==> config.mk <==
export PLATFORM = ihp-sg13g2
export DESIGN_NAME = poly_encode
export DESIGN_NICKNAME = d
export VERILOG_FILES = /design/src/rtl/kyber_pkg.sv /design/src/rtl/poly_encode_norm.sv /design/src/rtl/poly_encode.sv
export SDC_FILE = /design/constraint.sdc
export NUM_CORES = 1
export LEC_CHECK = 0
export BUFFER_PORTS_ARGS = -buffer_cell sg13g2_buf_1
export CAP_MARGIN = 20
export CORE_MARGIN = 35
export CORE_UTILIZATION = 56
export DETAILED_ROUTE_END_ITERATION = 6
export GPL_ROUTABILITY_DRIVEN = 0
export HOLD_SLACK_MARGIN = 0.03
export MAX_ROUTING_LAYER = Metal4
export PLACE_DENSITY_LB_ADDON = 0.3
export SETUP_SLACK_MARGIN = 0.1
export SLEW_MARGIN = 25
export SYNTH_ARGS = -nofsm -noshare
export SYNTH_HDL_FRONTEND = slang
export SYNTH_SLANG_ARGS = --single-unit
==> constraint.sdc <==
create_clock -name clk -period 3.1 [get_ports clk]
set_clock_uncertainty 0.05 [all_clocks]
set_input_delay 0.465 -clock clk [delete_from_list [all_inputs] [get_ports clk]]
set_output_delay 0.465 -clock clk [all_outputs]
set_load 0.05 [all_outputs]
==> src/rtl/kyber_pkg.sv <==
// Shared Kyber constants and the encoder state type used by the polynomial packing blocks.
package kyber_pkg;

    localparam int KYBER_Q = 3329;
    localparam int KYBER_N = 256;
    localparam int COEF_W  = 16;

    typedef enum logic [1:0] {
        ENC_IDLE  = 2'd0,
        ENC_RUN   = 2'd1,
        ENC_FLUSH = 2'd2,
        ENC_DONE  = 2'd3
    } enc_state_t;

endpackage

==> src/rtl/poly_encode_norm.sv <==
// Single-lane reduction of a signed coefficient in (-Q, 2Q) to [0, Q).
// Instantiated by poly_encode only when NORMALIZE_EN is defined.
module poly_encode_norm
    import kyber_pkg::*;
#(
    parameter int Q = KYBER_Q
) (
    input  logic signed [COEF_W-1:0] i_coef,
    output logic        [COEF_W-1:0] o_coef
);

    localparam logic signed [COEF_W-1:0] Q_S = COEF_W'(Q);

    always_comb begin
        o_coef = i_coef;
        if (i_coef[COEF_W-1]) begin
            o_coef = i_coef + Q_S;
        end else if (i_coef >= Q_S) begin
            o_coef = i_coef - Q_S;
        end
    end

endmodule

==> src/rtl/poly_encode.sv <==
// Packs two signed coefficients per beat into an LSB-first word stream (ByteEncode_d).
// Optional macro NORMALIZE_EN reduces each lane to [0, Q) before packing.
module poly_encode
    import kyber_pkg::*;
#(
    parameter int N_COEF    = KYBER_N,
    parameter int COEF_BITS = 12,
    parameter int WORD_W    = 32,
    parameter int Q         = KYBER_Q
) (
    input  logic                     clk,
    input  logic                     reset,
    input  logic                     set,
    input  logic signed [COEF_W-1:0] din_1,
    input  logic signed [COEF_W-1:0] din_2,
    input  logic                     readin,
    output logic                     ok_in,
    output logic [WORD_W-1:0]        dout,
    output logic                     ok_out,
    input  logic                     readout,
    output logic                     done
);

    localparam int BUF_W  = WORD_W + 2*COEF_BITS - 1;
    localparam int CNT_W  = $clog2(WORD_W + 2*COEF_BITS);
    localparam int BEAT_W = $clog2(N_COEF/2 + 1);

    localparam logic [CNT_W-1:0]  WORD_W_C  = CNT_W'(WORD_W);
    localparam logic [CNT_W-1:0]  BEAT_BITS = CNT_W'(2*COEF_BITS);
    localparam logic [BEAT_W-1:0] LAST_BEAT = BEAT_W'(N_COEF/2 - 1);

    enc_state_t        r_state;
    logic [BUF_W-1:0]  r_buf;
    logic [CNT_W-1:0]  r_held;
    logic [BEAT_W-1:0] r_beats;
    logic              r_done;

    logic [COEF_W-1:0] w_lane1;
    logic [COEF_W-1:0] w_lane2;
    logic [BUF_W-1:0]  w_beat_bits;
    logic [BUF_W-1:0]  w_shifted;
    logic [BUF_W-1:0]  w_buf_next;
    logic [CNT_W-1:0]  w_held_after;
    logic [CNT_W-1:0]  w_held_next;
    logic              w_accept;
    logic              w_emit;
    logic              w_unused_bits;

`ifdef NORMALIZE_EN
    poly_encode_norm #(.Q(Q)) u_norm1 (.i_coef(din_1), .o_coef(w_lane1));
    poly_encode_norm #(.Q(Q)) u_norm2 (.i_coef(din_2), .o_coef(w_lane2));
    assign w_unused_bits = ^{w_lane1, w_lane2};
`else
    assign w_lane1       = din_1;
    assign w_lane2       = din_2;
    assign w_unused_bits = ^{w_lane1, w_lane2, COEF_W'(Q)};
`endif

    assign w_beat_bits = BUF_W'({w_lane2[COEF_BITS-1:0], w_lane1[COEF_BITS-1:0]});

    assign ok_in  = (r_state == ENC_RUN) && (r_held < WORD_W_C);
    assign ok_out = ((r_state == ENC_RUN) && (r_held >= WORD_W_C)) ||
                    ((r_state == ENC_FLUSH) && (r_held != '0));
    assign dout   = r_buf[WORD_W-1:0];
    assign done   = r_done;

    assign w_accept = ok_in && readin;
    assign w_emit   = ok_out && readout;

    // Emit shifts first so a same-cycle beat lands at the post-shift fill level.
    always_comb begin
        w_shifted    = r_buf;
        w_held_after = r_held;
        if (w_emit) begin
            w_shifted    = r_buf >> WORD_W;
            w_held_after = (r_held >= WORD_W_C) ? (r_held - WORD_W_C) : '0;
        end
        w_buf_next  = w_shifted;
        w_held_next = w_held_after;
        if (w_accept) begin
            w_buf_next  = w_shifted | (w_beat_bits << w_held_after);
            w_held_next = w_held_after + BEAT_BITS;
        end
    end

    always_ff @(posedge clk or negedge reset) begin
        if (!reset) begin
            r_state <= ENC_IDLE;
            r_buf   <= '0;
            r_held  <= '0;
            r_beats <= '0;
            r_done  <= 1'b0;
        end else if (!set) begin
            r_state <= ENC_IDLE;
            r_buf   <= '0;
            r_held  <= '0;
            r_beats <= '0;
            r_done  <= 1'b0;
        end else begin
            r_done <= (r_state == ENC_DONE);
            case (r_state)
                ENC_IDLE: begin
                    r_state <= ENC_RUN;
                    r_buf   <= '0;
                    r_held  <= '0;
                    r_beats <= '0;
                end
                ENC_RUN: begin
                    r_buf  <= w_buf_next;
                    r_held <= w_held_next;
                    if (w_accept) begin
                        r_beats <= r_beats + BEAT_W'(1);
                        if (r_beats == LAST_BEAT) begin
                            r_state <= ENC_FLUSH;
                        end
                    end
                end
                ENC_FLUSH: begin
                    r_buf  <= w_buf_next;
                    r_held <= w_held_next;
                    if (r_held == '0) begin
                        r_state <= ENC_DONE;
                    end
                end
                ENC_DONE: begin
                    r_state <= ENC_DONE;
                end
                default: begin
                    r_state <= ENC_IDLE;
                end
            endcase
        end
    end

endmodule

### Yosys cells after proc, flatten, opt, wreduce, memory -nomap -nowiden

Cells that the tools add are included.

* add/subtract/negate cells: 3
* $mul: 0
* divide/modulo/power cells: 0
* $lt $le $gt $ge: 2
* equality and inequality tests: 9
* shift operators: 1
* mux-type cells: 18
* bitwise gates (word level): 1
* reductions and logical operators: 12

Operators with widths (count)
* $mux 55: 3
* $pmux 55 s2: 1
* $or 55x55->55: 1
* $shl 24x6->55: 1
* $mux 6: 4
* $mux 8: 2
* $pmux 8 s2: 1
* $pmux 6 s2: 1
* $ne 3x2->1 const B: 3
* $add 8x1->8 const B: 1
* $eq 8x7->1 const B: 1
* $mux 2: 4
* $pmux 2 s4: 1
* $add 6x5->6 const B: 1
* $ge 6x6->1 const B: 1
* $logic_not 6->1: 1
* $lt 6x6->1 const B: 1
* $reduce_bool 6->1: 1
* $sub 6x6->6 const B: 1
* $logic_and 1x1->1: 5
* $eq 2x2->1 const B: 2
* $ne 3x1->1 const B: 1
* $ne 3x3->1 const B: 1
* $reduce_and 3->1: 1
* 6 further kinds: 6

* register bits after elaboration: 72
* bits in latches: 0
* RAM bits: 0
* ROM bits: 0
* bits of input ports: 37
* output and inout port bits: 35
* word-level logic and storage cells: 51
* memories kept: 0

### Longest topological paths before layout

Gate-level depths: netlist (run 1).

* word-level depth: 10
* depth in mapped cells: 11
* gate-level depth less buffers: 6

### Worst setup path before layout (run 1)

Ideal clock, no wire load.

* kind: input to register
* start: input port readout
* end: register r_buf[21]
* library setup time: 131 ps
* data arrival time: 1423 ps
* data required time: 2919 ps
* setup slack: 1496 ps
* stages: 8
* path buffers: 3
* path through: nor2b_2 > buf_8 > buf_8 > a21oi_1 > buf_4 > mux2_1 > a221oi_1 > a22oi_1

* word-level cells in the longest chain between the ends: 7
* elaborated cells between the ends (all ways): 8
* classes of those cells: shift (1); mux (5); bitwise (1); reduce/logical (1)

RTL lines
* start, declared: RTL line poly_encode.sv:20 `input logic readout,`
* $logic_and 1x1->1 *: RTL line poly_encode.sv:68 `assign w_emit = ok_out && readout;`
* $mux 6: RTL line poly_encode.sv:74 `if (w_emit) begin`
* $shl 24x6->55: RTL line poly_encode.sv:81 `w_buf_next = w_shifted | (w_beat_bits << w_held_after);`
* $or 55x55->55: RTL line poly_encode.sv:81
* $mux 55 *: RTL line poly_encode.sv:80 `if (w_accept) begin`
* $pmux 55 s2 *: RTL line poly_encode.sv:101 `case (r_state)`
* $mux 55 *: RTL line poly_encode.sv:93 `end else if (!set) begin`
* end signal, assigned: RTL line poly_encode.sv:109 `r_buf <= w_buf_next;`
* end signal, assigned: RTL line poly_encode.sv:119 `r_buf <= w_buf_next;`
* end, declared: RTL line poly_encode.sv:33 `logic [BUF_W-1:0] r_buf;`

Mark *: on every way between the ends. The rest lies on a longest branch, timed or not.
A chain may end at the register's enable or synchronous reset.

### Final worst setup path (run 1)

* start: register r_state[0]
* end: register r_buf[27]

* word-level cells in the longest chain between the ends: 10
* elaborated cells between the ends (all ways): 18
* classes of those cells: eq/ne (3); shift (1); mux (5); bitwise (1); reduce/logical (8)

RTL lines
* start, declared: RTL line poly_encode.sv:32 `enc_state_t r_state;`
* start signal, assigned: RTL line poly_encode.sv:88 `r_state <= ENC_IDLE;`
* start signal, assigned: RTL line poly_encode.sv:94 `r_state <= ENC_IDLE;`
* start signal, assigned: RTL line poly_encode.sv:103 `r_state <= ENC_RUN;`
* $eq 2x1->1 / $eq 2x2->1 (equally long branches)
* $logic_and 1x1->1 (on tied branches): RTL line poly_encode.sv:62, poly_encode.sv:63
* $logic_or 1x1->1: RTL line poly_encode.sv:62 `assign ok_out = ((r_state == ENC_RUN) && (r_held >= WORD_W_C)) ||`
* $logic_and 1x1->1: RTL line poly_encode.sv:68
* $mux 6: RTL line poly_encode.sv:74
* $shl 24x6->55: RTL line poly_encode.sv:81
* $or 55x55->55: RTL line poly_encode.sv:81
* $mux 55: RTL line poly_encode.sv:80
* $pmux 55 s2: RTL line poly_encode.sv:101
* $mux 55: RTL line poly_encode.sv:93

Parallel ways exist; a longest one is shown, timed or not.

==> results of run 1 <==
==> worst paths after layout <==
check                                  startpoint                     end  slack [ns]  cells past startpoint
max                        r_state[0]$_DFFE_PN0P_   r_buf[27]$_DFFE_PN0P_        0.82                      8
min                         r_buf[42]$_DFFE_PN0P_   r_buf[42]$_DFFE_PN0P_        0.23                      2
max reg2reg                r_state[0]$_DFFE_PN0P_   r_buf[27]$_DFFE_PN0P_        0.82                      8
min reg2reg                 r_buf[42]$_DFFE_PN0P_   r_buf[42]$_DFFE_PN0P_        0.23                      2
max in group asynchronous                   reset   r_buf[38]$_DFFE_PN0P_        1.84                      4
min in group asynchronous                   reset  r_beats[1]$_DFFE_PN0P_        0.45                      1
==> where the power goes <==
part	total (uW)	internal [uW]	switching (uW)
logic	205	64.5	140
registers	1280	1280	6.74
clock network	1130	779	350
total	2620	2120	497
==> layout make-up <==
class,count,area [um2]
fillers,995,7340
multi-input cells,526,5880
flip-flops and latches,72,3530
repair buffers,150,1090
clock buffers,17,749
inverters,45,247
clock inverters,8,43.5
==> cells in the mapped netlist (2+ instances only) <==
cell | number | area (um2)
nor2_1 | 28 | 203
buf_1 | 50 | 363
mux2_1 | 32 | 581
a21o_1 | 13 | 165
nand3b_1 | 26 | 330
and2_1 | 8 | 72.6
nor3_2 | 2 | 32.7
and4_1 | 4 | 58.1
nand4_1 | 4 | 43.5
nor3_1 | 33 | 299
o21ai_1 | 39 | 354
nor2b_2 | 3 | 38.1
nor4_1 | 3 | 32.7
nand2b_1 | 30 | 272
buf_8 | 11 | 259
dfrbpq_1 | 72 | 3530
nor4_2 | 22 | 479
inv_1 | 44 | 240
a221oi_1 | 40 | 581
nand2_1 | 53 | 385
buf_4 | 21 | 305
or2_1 | 25 | 227
and3_1 | 26 | 330
nor2_2 | 2 | 21.8
nand3_1 | 23 | 209
a21oi_1 | 40 | 363
a22oi_1 | 61 | 662
nor2b_1 | 3 | 27.2
a21oi_2 | 2 | 29.0
buf_2 | 21 | 191
==> cell families (layout without fill, tap and decap cells) <==
group / Yosys count / in the layout / share of synthesized area [%]
AOI/OAI and AO/OA: 195 / 195 / 19.9
buffers and inverters: 149 / 220 / 13.0
DFF: 72 / 72 / 32.6
muxes: 33 / 33 / 5.72
and+or+nand+nor: 298 / 298 / 28.7
==> sequential cells by signal, summed over array words and instances (netlist names) <==
register / count
r_buf: 55
r_beats: 8
r_held: 6
r_state: 2
done: 1
==> stage by stage <==
stage	area, um2	util (%)	setup slack (ns)
finish	11500	61.1	0.823
global route	11500	61.1	0.635
CTS	11500	61.1	0.884
detailed placement	10700	56.9	0.813
global placement	10700	56.9	0.869
floorplan	10800	-	1.50
==> routing by layer <==
metal	vias to the layer above	routed length, um	GRT usage [%]
Metal5	-	0	-
Metal3	365	12300	12.7
Metal2	2917	12500	19.3
Metal1	2867	-	-
Metal4	0	2130	0.361
==> worst reg2reg max path: stages (launching register included) <==
cell and delay (ns):
dfrbpq_1 0.21, buf_1 0.15, nand2b_1 0.24, a221oi_1 0.55, o21ai_1 0.34, buf_1 0.20, buf_1 0.15, a221oi_1 0.18
o21ai_1 0.07
==> flow_summary.yaml, run 1 <==
detailed_routing:
  dr.first_iter.drc_count: 613
  wl_per_cell_um: 32.9
  viasPerCell: 7.52
  postRouteAntennaNets: 0
  remaining_drc_errors: 0
  routed-via-count: 6149
  routed_wl_um: 26900
  firstDrtPassIters: 5
worst_setup_path:
  cp_num_buf_inv: 3
  critical_path_arrival_ns: 2.39
  crit_type: "reg -> reg"
  slowest_delay_ns: 0.55
  cp_max_fo: 7
  startpoint_type: "flop"
  path_common_cell: "buf_1"
  cpLargestDelayFamily: "compound AO/OA/AOI/OAI gates"
  endpoint_kind: "flop"
  critPathSlowestCell: "a221oi_1"
  worstPathCellList: "buf_1 > nand2b_1 > a221oi_1 > o21ai_1 > buf_1 > buf_1 > a221oi_1 > o21ai_1"
  worstPathRequired_ns: 3.22
clock_tree:
  post-cts-setup-buffer-count: 0
  cts_sinks: 72
  ctsHtreeMaxLevel: 4
  path_clk_slew_ns: 0.03
  cts-root-buf: "buf_8"
  insertion_delay_ns: 0.30
  cts_repair_resize_count: 0
  cts_tree: "done"
  clockBufferDepth: 2
  cts-buffers-inserted: 17
  hold_buffers: 0
die:
  die_w_um: 209
  io_pins: 72
  n_tap_cell: 0
  dieArea_um2: 43700
  std_cell_rows: 36
  core_um2: 18900
  initial_utilization_pct: 57.3
  die_y_um: 209
final_layout:
  layout.nets: 849
  most-common-layout-cells: "buf_1, dfrbpq_1, a22oi_1"
  drive_above_1_share_pct: 6.36
  mostFrequentLayoutCell: "buf_1"
  layoutNonFillerInstCount: 818
  n_antenna_cell: 0
  layout-area-overhead-vs-synth_pct: 6.66
logic_synthesis:
  seq_area_frac_synth_pct: 32.6
  avgSynthCellArea_um2: 14.5
  synth_fp_nets: 784
  synthFlopType: "dfrbpq_1"
  ys_seq_elements: 72
  synth_cell_types: 36
  yosysWarningCount: 1
  syn-cell-area_um2: 10800
  synthesis.instances: 747
placement:
  port-buffer-count: 63
  dp_hpwl_um: 21200
  placed_cells: 793
pwr:
  vdd_drop_max_v: 0.00290
  power_uw: 2620
  leakagePower_uw: 0.522
  powerDensity_nw_per_um2: 227
sta:
  finalSetupTns_ns: 0
  final_hold_viol_count: 0
  rsz0062_at_grt: "no"
  whs_ns: 0.233
  worst_pin_slew_ns: 0.596
  fanout_violations: 1
  final.min_clock_period_ns: 2.28
  fin_crit_sh_pct: 73.5
  fmax_ghz: 0.439
  maxSlewViolCount: 0
  relSlewSlack_pct: 76.2
  finalSetupViolCount: 0
worst_hold_path:
  hold_path_class: "reg -> reg"
global_routing:
  grt_pass1_wl_um: 41200
  antenna_found_initial: 0
  grt_use_total_pct: 10.9
  grt-ovfl-total: 0
  grt_pass1_vias: 5883
  grt_max_degree: 17
status:
  status: "finished, violations left"
  violations: "max-fanout violations"
run:
  max-cap-violations: 0
Note: power is estimated with default switching activity, not from simulation.
==> run 2: changes to the inputs <==
--- a/config.mk
+++ b/config.mk
@@ -5,10 +5,11 @@
 export SDC_FILE = /design/constraint.sdc
 export NUM_CORES = 1
 export LEC_CHECK = 0
+export ABC_AREA = 1
 export BUFFER_PORTS_ARGS = -buffer_cell sg13g2_buf_1
 export CAP_MARGIN = 20
 export CORE_MARGIN = 35
-export CORE_UTILIZATION = 56
+export CORE_UTILIZATION = 53
 export DETAILED_ROUTE_END_ITERATION = 6
 export GPL_ROUTABILITY_DRIVEN = 0
 export HOLD_SLACK_MARGIN = 0.03
==> constraint.sdc (replaced) <==
create_clock -name clk -period 1.9 [get_ports clk]
set_clock_uncertainty 0.05 [all_clocks]
set_input_delay 0.285 -clock clk [delete_from_list [all_inputs] [get_ports clk]]
set_output_delay 0.285 -clock clk [all_outputs]
set_load 0.05 [all_outputs]
==> flow_summary.yaml, run 2 <==
placement:
  place_ws_ns: -0.0718
  dp_hpwl_um: 16500
  place_area_um2: 9460
  port-buffer-count: 63
detailed_routing:
  routed_wl_um: 22500
  remaining_drc_errors: 0
  routed-via-count: 5546
  firstDrtPassIters: 4
  postRouteAntennaNets: 0
  viasPerCell: 6.28
  dr.first_iter.drc_count: 418
  wl_per_cell_um: 25.5
die:
  n_tap_cell: 0
  dieArea_um2: 39200
  die_y_um: 198
  io_pins: 72
  initial_utilization_pct: 54.5
  die_w_um: 198
  std_cell_rows: 33
  core_um2: 15900
clock_tree:
  insertion_delay_ns: 0.33
  cts-root-buf: "buf_4"
  cts-buffers-inserted: 17
  cts_sinks: 72
  clockBufferDepth: 2
  path_clk_slew_ns: 0.03
  cts_tree: "done"
  ctsHtreeMaxLevel: 4
pwr:
  internal_power_uw: 3200
  pwr-share-seq_pct: 51.3
  vdd_drop_max_v: 0.0115
  leakagePower_uw: 0.374
  swShare_pct: 27.2
  powerDensity_nw_per_um2: 397
  power_frac_comb_pct: 24.4
  clkPwrFrac_pct: 24.3
  power_uw: 4390
  switchingPower_uw: 1190
worst_setup_path:
  crit_start: "r_held[2]$_DFFE_PN0P_"
  cpLargestDelayFamily: "buffers and inverters"
  worstPathRequired_ns: 2.06
  cp_num_buf_inv: 11
  path_common_cell: "buf_1"
  critical_path_arrival_ns: 2.18
  endpoint_kind: "flop"
  worstPathCellList: "buf_1 > buf_1 > buf_1 > buf_1 > buf_1 > buf_1 > buf_1 > buf_1 > nand2_1 > buf_1 > buf_1 > buf_2 > nand2_1 > o21ai_1 > o21ai_1 > nand2_1 > nor2b_2 > a21oi_1"
  startpoint_type: "flop"
  slowest_delay_ns: 0.22
  r2r_start: "r_held[2]$_DFFE_PN0P_"
  crit_type: "reg -> reg"
  cp_max_fo: 8
  critPathSlowestCell: "o21ai_1"
worst_hold_path:
  hold_path_class: "in -> reg"
  hold_path.startpoint: "set"
global_routing:
  grt_use_total_pct: 9.59
  grt_max_degree: 17
  grt_pass1_wl_um: 32000
  grt_pass1_vias: 5052
  antenna_found_initial: 0
  grt-ovfl-total: 0
sta:
  relSlewSlack_pct: 82.9
  worst_pin_slew_ns: 0.428
  worst_slack_ns: -0.124
  maxSlewViolCount: 0
  final.min_clock_period_ns: 2.02
  finalSetupViolCount: 20
  fmax_ghz: 0.494
  fanout_violations: 1
  rsz0062_at_grt: "yes"
  finalSetupTns_ns: -0.859
  fin_crit_sh_pct: 107
  final_hold_viol_count: 0
final_layout:
  regArea_um2: 3540
  layout.nets: 914
  n_antenna_cell: 0
  n_fill_cell: 779
  layout-area-overhead-vs-synth_pct: 27.7
  mostFrequentLayoutCell: "buf_1"
  most-common-layout-cells: "buf_1, nor2_1, o21ai_1"
  reg_top3: "r_buf (55), r_beats (8), r_held (6)"
  regMostFlops: "r_buf"
  final_cell_area_um2: 11100
  largest_reg_flops: 55
  multi_input_area_um2: 4580
  drive_above_1_share_pct: 21.5
run:
  max-cap-violations: 0
logic_synthesis:
  yosysTopAreaCellShare_pct: 40.7
  synth_commonest_cells: "nor2_1, nand2_1, dfrbpq_1"
  synthFlopType: "dfrbpq_1"
  synthTopCellsByArea: "dfrbpq_1, nor2_1, o21ai_1"
  ys_seq_elements: 72
  yosysWarningCount: 1
  synth_fp_nets: 718
  post-synth-top-count-cell: "nor2_1"
  synth_cell_types: 27
  synth_top_area_cell: "dfrbpq_1"
  avgSynthCellArea_um2: 12.7
  synthesis.instances: 681
  syn-cell-area_um2: 8670
  seq_area_frac_synth_pct: 40.7
status:
  status: "finished, violations left"
  violations: "max-fanout violations, negative setup slack"
==> run 2: cell count changes in the layout (fill, tap and decap cells not counted), moves of 27 or more <==
cell and change:
a21oi_2 +32, nor2_1 +55, mux2_1 -31, buf_2 +36, a221oi_1 -33, buf_8 +33
o21ai_1 +30, buf_1 +40, nor3_1 -27, nor2_2 +30, a22oi_1 -41
==> run 2: kinds of logic after synthesis <==
family | share of synthesized area, %
compound gates | 19.0
xor+xnor | 0.167
buf+inv | 10.8
flops | 40.7
mux | 0.209
simple gates | 29.2
==> run 2: through the flow <==
step | std cells | util [%] | hold slack (ns)
after floorplan | 681 | - | 0.212
after global placement | 795 | 59.4 | 0.223
after detailed placement | 795 | 59.4 | 0.234
after CTS | 853 | 65.0 | 0.122
after global routing | 883 | 69.6 | 0.148
final | 883 | 69.6 | 0.148
==> run 2: routing by layer <==
layer / global-route usage (%) / wire, um
Metal5: - / 0
Metal2: 17.4 / 11200
Metal4: 0.167 / 1790
Metal3: 10.8 / 9490
==> run 2: area by class of cell <==
class | instances | area share, %
Sequential cell | 72 | 31.9
Clock buffer | 17 | 3.54
Inverter | 51 | 2.74
Timing Repair Buffer | 250 | 20.0
Multi-Input combinational cell | 485 | 41.4
Clock inverter | 8 | 0.393
==> run 2: worst register-to-register path: stages (launching register included) <==
cell and delay (ns):
dfrbpq_1 0.20, buf_1 0.09, buf_1 0.08, buf_1 0.08, buf_1 0.08, buf_1 0.07, buf_1 0.07, buf_1 0.07
buf_1 0.08, nand2_1 0.09, buf_1 0.11, buf_1 0.10, buf_2 0.13, nand2_1 0.05, o21ai_1 0.08, o21ai_1 0.22
nand2_1 0.09, nor2b_2 0.10, a21oi_1 0.07
==> run 2: power groups by stage <==
stage / logic [uW] / registers [uW] / clock network [uW]
floorplan: 624 / 2260 / 0
global placement: 884 / 2260 / 0
detailed placement: 902 / 2270 / 0
CTS: 958 / 2250 / 1080
global route: 1160 / 2260 / 1150
finish: 1070 / 2250 / 1070
==> run 2: worst paths after layout <==
check | endpoint | slack [ns] | cells past startpoint
setup reg to reg | r_buf[25]$_DFFE_PN0P_ | -0.12 | 18
hold / removal | r_state[0]$_DFFE_PN0P_ | 0.15 | 3
hold reg to reg | r_beats[3]$_DFFE_PN0P_ | 0.25 | 2
min in group asynchronous | r_buf[41]$_DFFE_PN0P_ | 0.19 | 1
setup / recovery | r_buf[25]$_DFFE_PN0P_ | -0.12 | 18
max in group asynchronous | r_beats[0]$_DFFE_PN0P_ | 1.08 | 3
==> run 2: timing repair <==
| item | CTS | global route |
|---|---|---|
| pin swaps | 23 | 62 |
| setup buffers | 33 | 30 |
| gates cloned | 0 | 0 |
| resized for setup | 48 | 104 |
| endpoints found under the setup margin | 43 | 65 |
| hold buffers | 0 | 0 |
==> run 3: changes to the inputs <==
--- a/config.mk
+++ b/config.mk
@@ -9,7 +9,7 @@
 export BUFFER_PORTS_ARGS = -buffer_cell sg13g2_buf_1
 export CAP_MARGIN = 20
 export CORE_MARGIN = 35
-export CORE_UTILIZATION = 53
+export CORE_UTILIZATION = 30
 export DETAILED_ROUTE_END_ITERATION = 6
 export GPL_ROUTABILITY_DRIVEN = 0
 export HOLD_SLACK_MARGIN = 0.03
==> flow_summary.yaml, run 3 (same netlist as run 2, synthesis figures left out) <==
status:
  status: "finished, violations left"
  violations: "max-fanout violations, negative setup slack"
detailed_routing:
  postRouteAntennaNets: 0
  viasPerCell: 5.77
  firstDrtPassIters: 4
  routed-via-count: 5059
  wl_per_cell_um: 25.8
  dr.first_iter.drc_count: 152
  routed_wl_um: 22600
  remaining_drc_errors: 0
clock_tree:
  cts_tree: "done"
  hold_buffers: 0
  path_clk_slew_ns: 0.03
  ctsHtreeMaxLevel: 4
  cts-root-buf: "buf_8"
  cts_sinks: 72
  clockBufferDepth: 2
  cts-buffers-inserted: 17
  insertion_delay_ns: 0.31
global_routing:
  grt-ovfl-total: 0
  grt_pass1_vias: 5157
  grt_use_total_pct: 7.15
  grt_max_degree: 17
  grt_pass1_wl_um: 33900
  antenna_found_initial: 0
final_layout:
  regMostFlops: "r_buf"
  final_cell_area_um2: 11500
  regArea_um2: 3540
  layout-area-overhead-vs-synth_pct: 32.5
  layout.nets: 908
  n_antenna_cell: 0
  drive_above_1_share_pct: 22.8
  n_fill_cell: 1825
  most-common-layout-cells: "buf_1, nor2_1, o21ai_1"
  reg_top3: "r_buf (55), r_beats (8), r_held (6)"
  mostFrequentLayoutCell: "buf_1"
  multi_input_area_um2: 4600
  post-route-util_pct: 40.7
  largest_reg_flops: 55
sta:
  finalSetupViolCount: 8
  relSlewSlack_pct: 86.9
  final.min_clock_period_ns: 2.08
  fanout_violations: 1
  worst_pin_slew_ns: 0.329
  maxSlewViolCount: 0
  fin_crit_sh_pct: 110
  rsz0062_at_grt: "yes"
  final_hold_viol_count: 0
  fmax_ghz: 0.480
  worst_slack_ns: -0.184
pwr:
  vdd_drop_max_v: 0.0101
  powerDensity_nw_per_um2: 445
  internal_power_uw: 3830
  switchingPower_uw: 1290
  clkPwrFrac_pct: 35.2
  swShare_pct: 25.2
  leakagePower_uw: 1.11
  pwr-share-seq_pct: 44.1
  power_frac_comb_pct: 20.7
  power_uw: 5120
worst_setup_path:
  startpoint_type: "flop"
  critPathSlowestCell: "dfrbpq_2"
  worstPathRequired_ns: 2.03
  path_common_cell: "buf_2"
  slowest_delay_ns: 0.19
  critical_path_arrival_ns: 2.21
  crit_type: "reg -> reg"
  cp_max_fo: 3
  cp_num_buf_inv: 17
  endpoint_kind: "flop"
  cpLargestDelayFamily: "buffers and inverters"
  r2r_setup_slack_ns: -0.18
  worstPathCellList: "nor2_2 > nand3_1 > nand2_2 > buf_1 > buf_2 > buf_2 > buf_2 > buf_2 > buf_1 > buf_2 > buf_2 > buf_2 > buf_2 > buf_2 > buf_2 > buf_2 > buf_2 > buf_2 > buf_2 > buf_2 > a21oi_1 > nand2b_2 > o21ai_1"
  r2r_start: "r_held[3]$_DFFE_PN0P_"
  crit_start: "r_held[3]$_DFFE_PN0P_"
worst_hold_path:
  hold_path.startpoint: "set"
  hold_path_class: "in -> reg"
die:
  io_pins: 72
  std_cell_rows: 44
  dieArea_um2: 57600
  initial_utilization_pct: 30.7
  die_y_um: 240
  core_um2: 28300
  n_tap_cell: 0
  die_w_um: 240
placement:
  dp_hpwl_um: 17900
  place_ws_ns: -0.150
  port-buffer-count: 63
  place_area_um2: 9430
run:
  max-cap-violations: 0
## run 3: what timing repair did
item | CTS | global route
pin swaps | 28 | 80
resized for setup | 44 | 122
setup buffers | 35 | 29
endpoints found under the setup margin | 43 | 57
hold endpoints to repair | 0 | 0
## run 3: routing by layer
metal | share of wire [%] | global-route usage, % | wire length (um) | vias to the layer above
Metal4 | 3.0 | 0 | 672 | 0
Metal3 | 48 | 9.09 | 10700 | 97
Metal2 | 49 | 11.9 | 11200 | 2289
Metal5 | 0 | - | 0 | -
Metal1 | - | - | - | 2673
## run 3: power by group through the flow
stage / Combinational [uW] / Clock, uW / Sequential (uW)
floorplan: 624 / 0 / 2260
global placement: 926 / 0 / 2270
detailed placement: 925 / 0 / 2270
CTS: 977 / 1840 / 2250
global route: 1170 / 1910 / 2270
finish: 1060 / 1800 / 2260
## run 3: path summary, 6_finish.rpt
path,endpoint,depth (start not counted)
worst max-delay path,r_state[0]$_DFFE_PN0P_,23
worst min-delay path,done$_DFF_PN0_,3
worst max register to register,r_state[0]$_DFFE_PN0P_,23
worst min register to register,r_beats[5]$_DFFE_PN0P_,2
max in group asynchronous,r_buf[1]$_DFFE_PN0P_,3
min in group asynchronous,r_buf[49]$_DFFE_PN0P_,1
## run 3: cell type report
cell class              instances  share of cell area [%]
flip-flops and latches         72                    30.8
inverters                      51                    2.68
clock inverters                 8                   0.379
multi-input cells             485                    40.0
clock buffers                  17                    6.52
repair buffers                244                    19.7
## run 3: stage by stage
step	hold slack (ns)	setup TNS (ns)	instances
2_1_floorplan	0.212	0	681
3_3_place_gp	0.230	0	786
3_5_place_dp	0.231	-2.09	788
4_1_cts	0.128	0	848
5_1_grt	0.0879	-6.04	877
6_report	0.142	-0.445	877
## run 3: tightest hold or removal path, stage by stage
cell,delay (ns)
buf_1,0.09
nand2_1,0.06
nor2_1,0.04
